<file path="src/rtl/dyn_latency_mem_d1.sv">
// Single-port memory completing each request LATENCY cycles after acceptance with a one-cycle done pulse.
// Define DYN_MEM_JITTER_EN to add LFSR-driven latency jitter of 0..3 extra cycles.
module dyn_latency_mem_d1 #(
    parameter int unsigned WIDTH    = 32,
    parameter int unsigned SIZE     = 16,
    parameter int unsigned IDX_SIZE = 4,
    parameter int unsigned LATENCY  = 2
) (
    input  logic                clk,
    input  logic                reset,
    input  logic [IDX_SIZE-1:0] addr0,
    input  logic                write_en,
    input  logic [WIDTH-1:0]    in,
    input  logic                read_en,
    output logic [WIDTH-1:0]    out,
    output logic                read_done,
    output logic                write_done
);

    localparam int unsigned CNT_W = $clog2(LATENCY + 4);
    localparam int unsigned AW    = (SIZE > 1) ? $clog2(SIZE) : 1;

    typedef enum logic [1:0] {
        IDLE = 2'd0,
        BUSY = 2'd1,
        DONE = 2'd2
    } state_e;

    state_e                state_q;
    logic [CNT_W-1:0]      cnt_q;
    logic                  wr_q;
    logic [IDX_SIZE-1:0]   addr_q;
    logic [WIDTH-1:0]      data_q;
    logic [WIDTH-1:0]      out_q;
    logic                  rd_done_q;
    logic                  wr_done_q;
    logic [WIDTH-1:0]      mem_q [SIZE];

    logic                  addr_ok_c;
    logic [AW-1:0]         idx_c;
    logic                  complete_c;
    logic [CNT_W-1:0]      load_c;

    assign addr_ok_c  = 32'(addr_q) < 32'(SIZE);
    assign idx_c      = AW'(addr_q);
    assign complete_c = (state_q == BUSY) && (cnt_q == '0);

`ifdef DYN_MEM_JITTER_EN
    logic [7:0] lfsr_q;
    logic [7:0] lfsr_next_c;

    // Fibonacci taps 8,6,5,4; jitter uses the value before the advance
    assign lfsr_next_c = {lfsr_q[6:0], lfsr_q[7] ^ lfsr_q[5] ^ lfsr_q[4] ^ lfsr_q[3]};
    assign load_c      = CNT_W'(LATENCY - 1) + CNT_W'(lfsr_q[1:0]);
`else
    assign load_c      = CNT_W'(LATENCY - 1);
`endif

    always_ff @(posedge clk) begin
        if (reset) begin
            state_q   <= IDLE;
            cnt_q     <= '0;
            wr_q      <= 1'b0;
            addr_q    <= '0;
            data_q    <= '0;
            out_q     <= '0;
            rd_done_q <= 1'b0;
            wr_done_q <= 1'b0;
`ifdef DYN_MEM_JITTER_EN
            lfsr_q    <= 8'hA5;
`endif
        end else begin
            case (state_q)
                IDLE: begin
                    if (write_en || read_en) begin
                        wr_q    <= write_en;
                        addr_q  <= addr0;
                        data_q  <= in;
                        cnt_q   <= load_c;
                        state_q <= BUSY;
`ifdef DYN_MEM_JITTER_EN
                        lfsr_q  <= lfsr_next_c;
`endif
                    end
                end
                BUSY: begin
                    if (cnt_q != '0) begin
                        cnt_q <= cnt_q - CNT_W'(1);
                    end else begin
                        if (wr_q) begin
                            wr_done_q <= 1'b1;
                        end else begin
                            rd_done_q <= 1'b1;
                            out_q     <= addr_ok_c ? mem_q[idx_c] : '0;
                        end
                        state_q <= DONE;
                    end
                end
                DONE: begin
                    rd_done_q <= 1'b0;
                    wr_done_q <= 1'b0;
                    state_q   <= IDLE;
                end
                default: state_q <= IDLE;
            endcase
        end
    end

    // Array is never cleared; out-of-range writes are dropped
    always_ff @(posedge clk) begin
        if (!reset && complete_c && wr_q && addr_ok_c) begin
            mem_q[idx_c] <= data_q;
        end
    end

    assign out        = out_q;
    assign read_done  = rd_done_q;
    assign write_done = wr_done_q;

endmodule

</file>
<file path="config.mk">
export PLATFORM = ihp-sg13g2
export DESIGN_NAME = dyn_latency_mem_d1
export DESIGN_NICKNAME = d
export VERILOG_FILES = /design/src/rtl/dyn_latency_mem_d1.sv
export SDC_FILE = /design/constraint.sdc
export NUM_CORES = 1
export LEC_CHECK = 0
export BUFFER_PORTS_ARGS = -buffer_cell sg13g2_buf_4
export CELL_PAD_IN_SITES_DETAIL_PLACEMENT = 0
export CELL_PAD_IN_SITES_GLOBAL_PLACEMENT = 1
export CORE_UTILIZATION = 50
export DETAILED_ROUTE_END_ITERATION = 8
export PLACE_DENSITY_LB_ADDON = 0.08
export SLEW_MARGIN = 20
export SYNTH_ARGS = -nofsm -noshare
export SYNTH_HDL_FRONTEND = slang
export SYNTH_SLANG_ARGS = --single-unit
</file>
<file path="constraint.sdc">
create_clock -name clk -period 2.19 [get_ports clk]
set_clock_uncertainty 0.15 [all_clocks]
set_input_delay 0.657 -clock clk [delete_from_list [all_inputs] [get_ports clk]]
set_output_delay 0.657 -clock clk [all_outputs]
set_load 0.02 [all_outputs]
</file>
Yosys cells after proc, flatten, opt, wreduce, memory -nomap -nowiden
Memories as Yosys holds them, arrays and structs flattened. A register that Yosys moved wholly into a read port is not among the register bits.
Index checks and enable logic that the tools add are counted.
{"block": "classes", "n_addsub": 1, "eq_ne": 7, "muxes": 14, "n_bitwise": 2, "reduce_logical": 16}
{"op": "AND reduction 3 bit", "count": 4}
{"op": "inequality test 2 bit (second input constant)", "count": 4}
{"op": "2-to-1 mux 1 bit", "count": 6}
{"op": "2-to-1 mux 3 bit", "count": 2}
{"op": "one-hot mux 3 bit (2 select lines)", "count": 1}
{"op": "2-to-1 mux 2 bit", "count": 2}
{"op": "one-hot mux 1 bit (2 select lines)", "count": 2}
{"op": "one-hot mux 2 bit (2 select lines)", "count": 1}
{"op": "AND reduction 2 bit", "count": 2}
{"op": "nonzero test 2 bit", "count": 2}
{"op": "logical AND 1 bit", "count": 3}
{"op": "zero test 3 bit", "count": 1}
{"op": "nonzero test 3 bit", "count": 1}
{"op": "subtractor 3 x 1 -> 3 bit (second input constant)", "count": 1}
{"op": "== test 2 x 1 -> 1 bit (second input constant)", "count": 1}
{"op": "== test 2 bit (second input constant)", "count": 1}
{"op": "zero test 2 bit", "count": 1}
{"op": "inequality test 2 x 1 -> 1 bit (second input constant)", "count": 1}
{"op": "inverter 1 bit", "count": 2}
{"op": "zero test 1 bit", "count": 1}
{"op": "logical OR 1 bit", "count": 1}
{"block": "totals", "register_bits": 44, "mem_bits_rw": 512, "inputBits": 40, "output_inout_bits": 34, "elab_cells": 48, "mem_count": 1}
{"name": "mem_q", "words": 16, "width": 32, "read_ports": 1, "rd_ports_with_merged_regs": 1, "write_ports": 1, "line_no": "37", "rtl": "logic [WIDTH-1:0] mem_q [SIZE];"}

Depth between registers and ports, before layout
{"block": "logic_depth", "word_depth": 6, "ltp_mapped": 9, "depth_no_buf": 4}

Worst setup path after synthesis
Ideal clock, no wire load.
{"block": "synth_timing", "path_type": "input to register", "startpoint": "input reset", "endpoint": "memory mem_q[11][10]", "arrival_ns": 1.532, "slack_ns": 0.385, "cell_stages": 8, "path_buffers": 4, "path_cell_list": "buf_1 -> inv_1 -> nand4_1 -> buf_2 -> nor4_1 -> buf_2 -> buf_8 -> mux2_1"}
{"block": "synth_between", "elab_chain_len": 5}
{"element": "start, declared", "line_no": "10", "rtl": "input logic reset,"}
{"element": "zero test 1 bit", "line_no": "111", "rtl": "if (!reset && complete_c && wr_q && addr_ok_c) begin"}
{"element": "logical AND 1 bit (2 in a row)", "line_no": "111"}
{"element": "2-to-1 mux 1 bit", "line_no": "111"}
{"element": "2-to-1 mux 1 bit (implied by the code)", "line_no": "112", "rtl": "mem_q[idx_c] <= data_q;"}
{"element": "end, declared", "line_no": "37"}
No other way between the ends.

Worst setup path in the final report
{"block": "layout_timing", "startpoint": "register addr_q[2]", "endpoint": "memory mem_q[7][27]"}
{"element": "start, declared", "line_no": "32", "rtl": "logic [IDX_SIZE-1:0] addr_q;"}
{"element": "start signal, assigned", "line_no": "77", "rtl": "addr_q <= addr0;"}
Straight into the memory's write port.

==> impl_metrics.tcl <==
set metrics [dict create \
    grt_usage_pct 9.74 \
    violations "fanout limit" \
    drtIter0Drc 645 \
    root_buffer "buf_16" \
    worst_hold_path.num_cells 2 \
    drv_fanout 1 \
    reg2regPathDepth 7 \
    final_core_util_pct 60.7 \
    clkSinkCount 588 \
    clkTransAtPathRegs_ns 0.02 \
    final_cell_mix "dfrbpq_1 (588), tiehi (588), mux2_1 (576), buf_1 (165), mux4_1 (128)" \
    rsz0062_at_grt "no" \
    end_kind "register" \
    hold_start "out[20]" \
    postCtsSetupBuffers 0 \
    initial_core_util_pct 50.6 \
    gp_congestion 0.478 \
    vias_per_cell 5.90 \
    grt-ovfl-total 0 \
    post-dp-hpwl_mm 66.6 \
    ctsHtreeMaxLevel 4 \
    n_antenna_cell 0 \
    dpl_cell_area_um2 54400 \
    port-buffer-count 73 \
    power_density_nw_per_um2 446 \
    nWellTaps 0 \
    cts_buffers 91 \
    timing.fmax_mhz 542 \
    post_cts_resized 0 \
    num_io_pins 74 \
    synth_seq_cells 588 \
    final_cell_area_um2 58800 \
    grt_max_degree 17 \
    synth_area_um2 49000 \
    hold_path.class "register to register" \
    status "complete, but fails checks" \
    max-vdd-ir-drop_mv 6.41 \
    nets 2628 \
    slew_headroom_pct 82.4 \
    yosysWarnings 1 \
    nFillCells 4539 \
    required_ns 2.25 \
    reg2reg_to "mem_q[7][27]" \
    hold_violations 0 \
    drt-pass1-iter-count 4 \
    antenna_found_initial 0 \
    wire_per_inst_um 34.5 \
    fin_crit_sh_pct 84.2 \
    critPathArrivalTime_ns 1.91 \
    clk_latency_ns 0.34 \
    setup_violations 0 \
    synth.avg_cell_area_um2 27.7 \
    die_h_um 348 \
    ys_types 29 \
    synthFlopType "dfrbpq_1" \
    route.vias.total 15293 \
    fin_setup_tns_ns 0 \
    worst_slack_ns 0.345 \
    synth_cells 1769 \
    cts_tree "done" \
    die_w_um 348 \
    fp.dieArea_um2 121000 \
    clockBufferDepth 3 \
    worst-setup-path-type "register to register" \
    first_global_vias 17210 \
    worstReg2RegStart "addr_q[2]" \
    period_needed_ns 1.84 \
    max_slew.worst_pin.slew_ns 0.441 \
    reg2reg_slack_ns 0.35 \
    worst_setup_path_start_kind "register" \
    wirelength_mm 89.3 \
    postRouteAntennaNets 0 \
    cap_violations 0 \
    fin_hold_ws_ns 0.135 \
    crit_path_max_fanout 8 \
    postCtsHoldBufs 0 \
    grt_pass1_wl_mm 134 \
    drc 0 \
    drive_gt1_share_pct 11.0 \
    whs_endpoint "out[20]" \
    drv_slew 0 \
    syn_to_final_growth_pct 19.9 \
    seq_area_frac_synth_pct 58.7 \
    post-place-ws_ns 0.0229 \
    core_area_um2 96900 \
    num_rows 82 \
    p_leak_nw 2800 \
]
-- critical path: stages, from the launching register on --
cell,delay [ns]
dfrbpq_1,0.37
buf_2,0.23
inv_1,0.11
nor2_1,0.14
nand4_1,0.18
buf_2,0.19
buf_2,0.18
mux2_1,0.17
-- cells in the mapped netlist, types with 6 or more instances --
library cell  count  area share [%]
a21oi_1          40            0.74
a22oi_1          33            0.73
buf_1           103             1.5
buf_16           15             1.4
buf_2            47            0.87
buf_4            33            0.98
buf_8            11            0.53
dfrbpq_1        588              59
mux2_1          576              21
mux4_1          128             9.9
nand2_1         110             1.6
nand3_1          40            0.74
nand4_1           6            0.13
nor2_1            7            0.10
nor4_1            6            0.13
-- sequential cells by signal (all words and copies together) (netlist names) --
register	flops
data_q	32
out	32
wr_q	1
write_done	1
state_q	2
mem_q	512
cnt_q	3
read_done	1
addr_q	4
-- kinds of logic after synthesis --
| logic type | share of synthesized area (%) |
|---|---|
| AOI/OAI and AO/OA | 1.55 |
| and+or+nand+nor | 3.12 |
| other | 0.0148 |
| buffers and inverters | 5.33 |
| DFF | 58.7 |
| muxes | 31.3 |
-- stage by stage --
step                total power [mW]  instances
floorplan                       16.3       2356
global placement                16.7       2495
detailed placement              16.7       2495
CTS                             26.3       2593
global route                    26.9       2593
finish                          26.3       2593
-- power by group --
part           switching (mW)  internal (mW)
clock                    3.23           6.43
combinational           0.706          0.828
sequential              0.136           14.9
-- how the worst max path moves through the flow --
| stage | start | end | depth (start not counted) |
|---|---|---|---|
| floorplan | reset | mem_q[11][10] | 8 |
| global placement | reset | mem_q[11][26] | 8 |
| detailed placement | reset | mem_q[11][27] | 8 |
| CTS | addr_q[2] | mem_q[7][27] | 7 |
| global route | addr_q[2] | mem_q[7][27] | 7 |
| finish | addr_q[2] | mem_q[7][27] | 7 |
-- cell type report --
cell class	count	area, µm²	area share [%]
clock buffers	97	4400	7.48
clock inverters	1	10.9	0.0185
inverters	4	21.8	0.0370
multi-input cells	967	17600	30.0
flip-flops and latches	588	28800	49.0
tie cells	588	4270	7.26
repair buffers	348	3680	6.25
-- layer usage --
metal / wire, µm / track usage (%) / up-vias
Metal1: - / - / 8099
Metal2: 47300 / 23.1 / 7098
Metal3: 41100 / 16.4 / 93
Metal4: 881 / 0 / 3
Metal5: 84 / 0 / -
(Power assumes the default switching activity.)
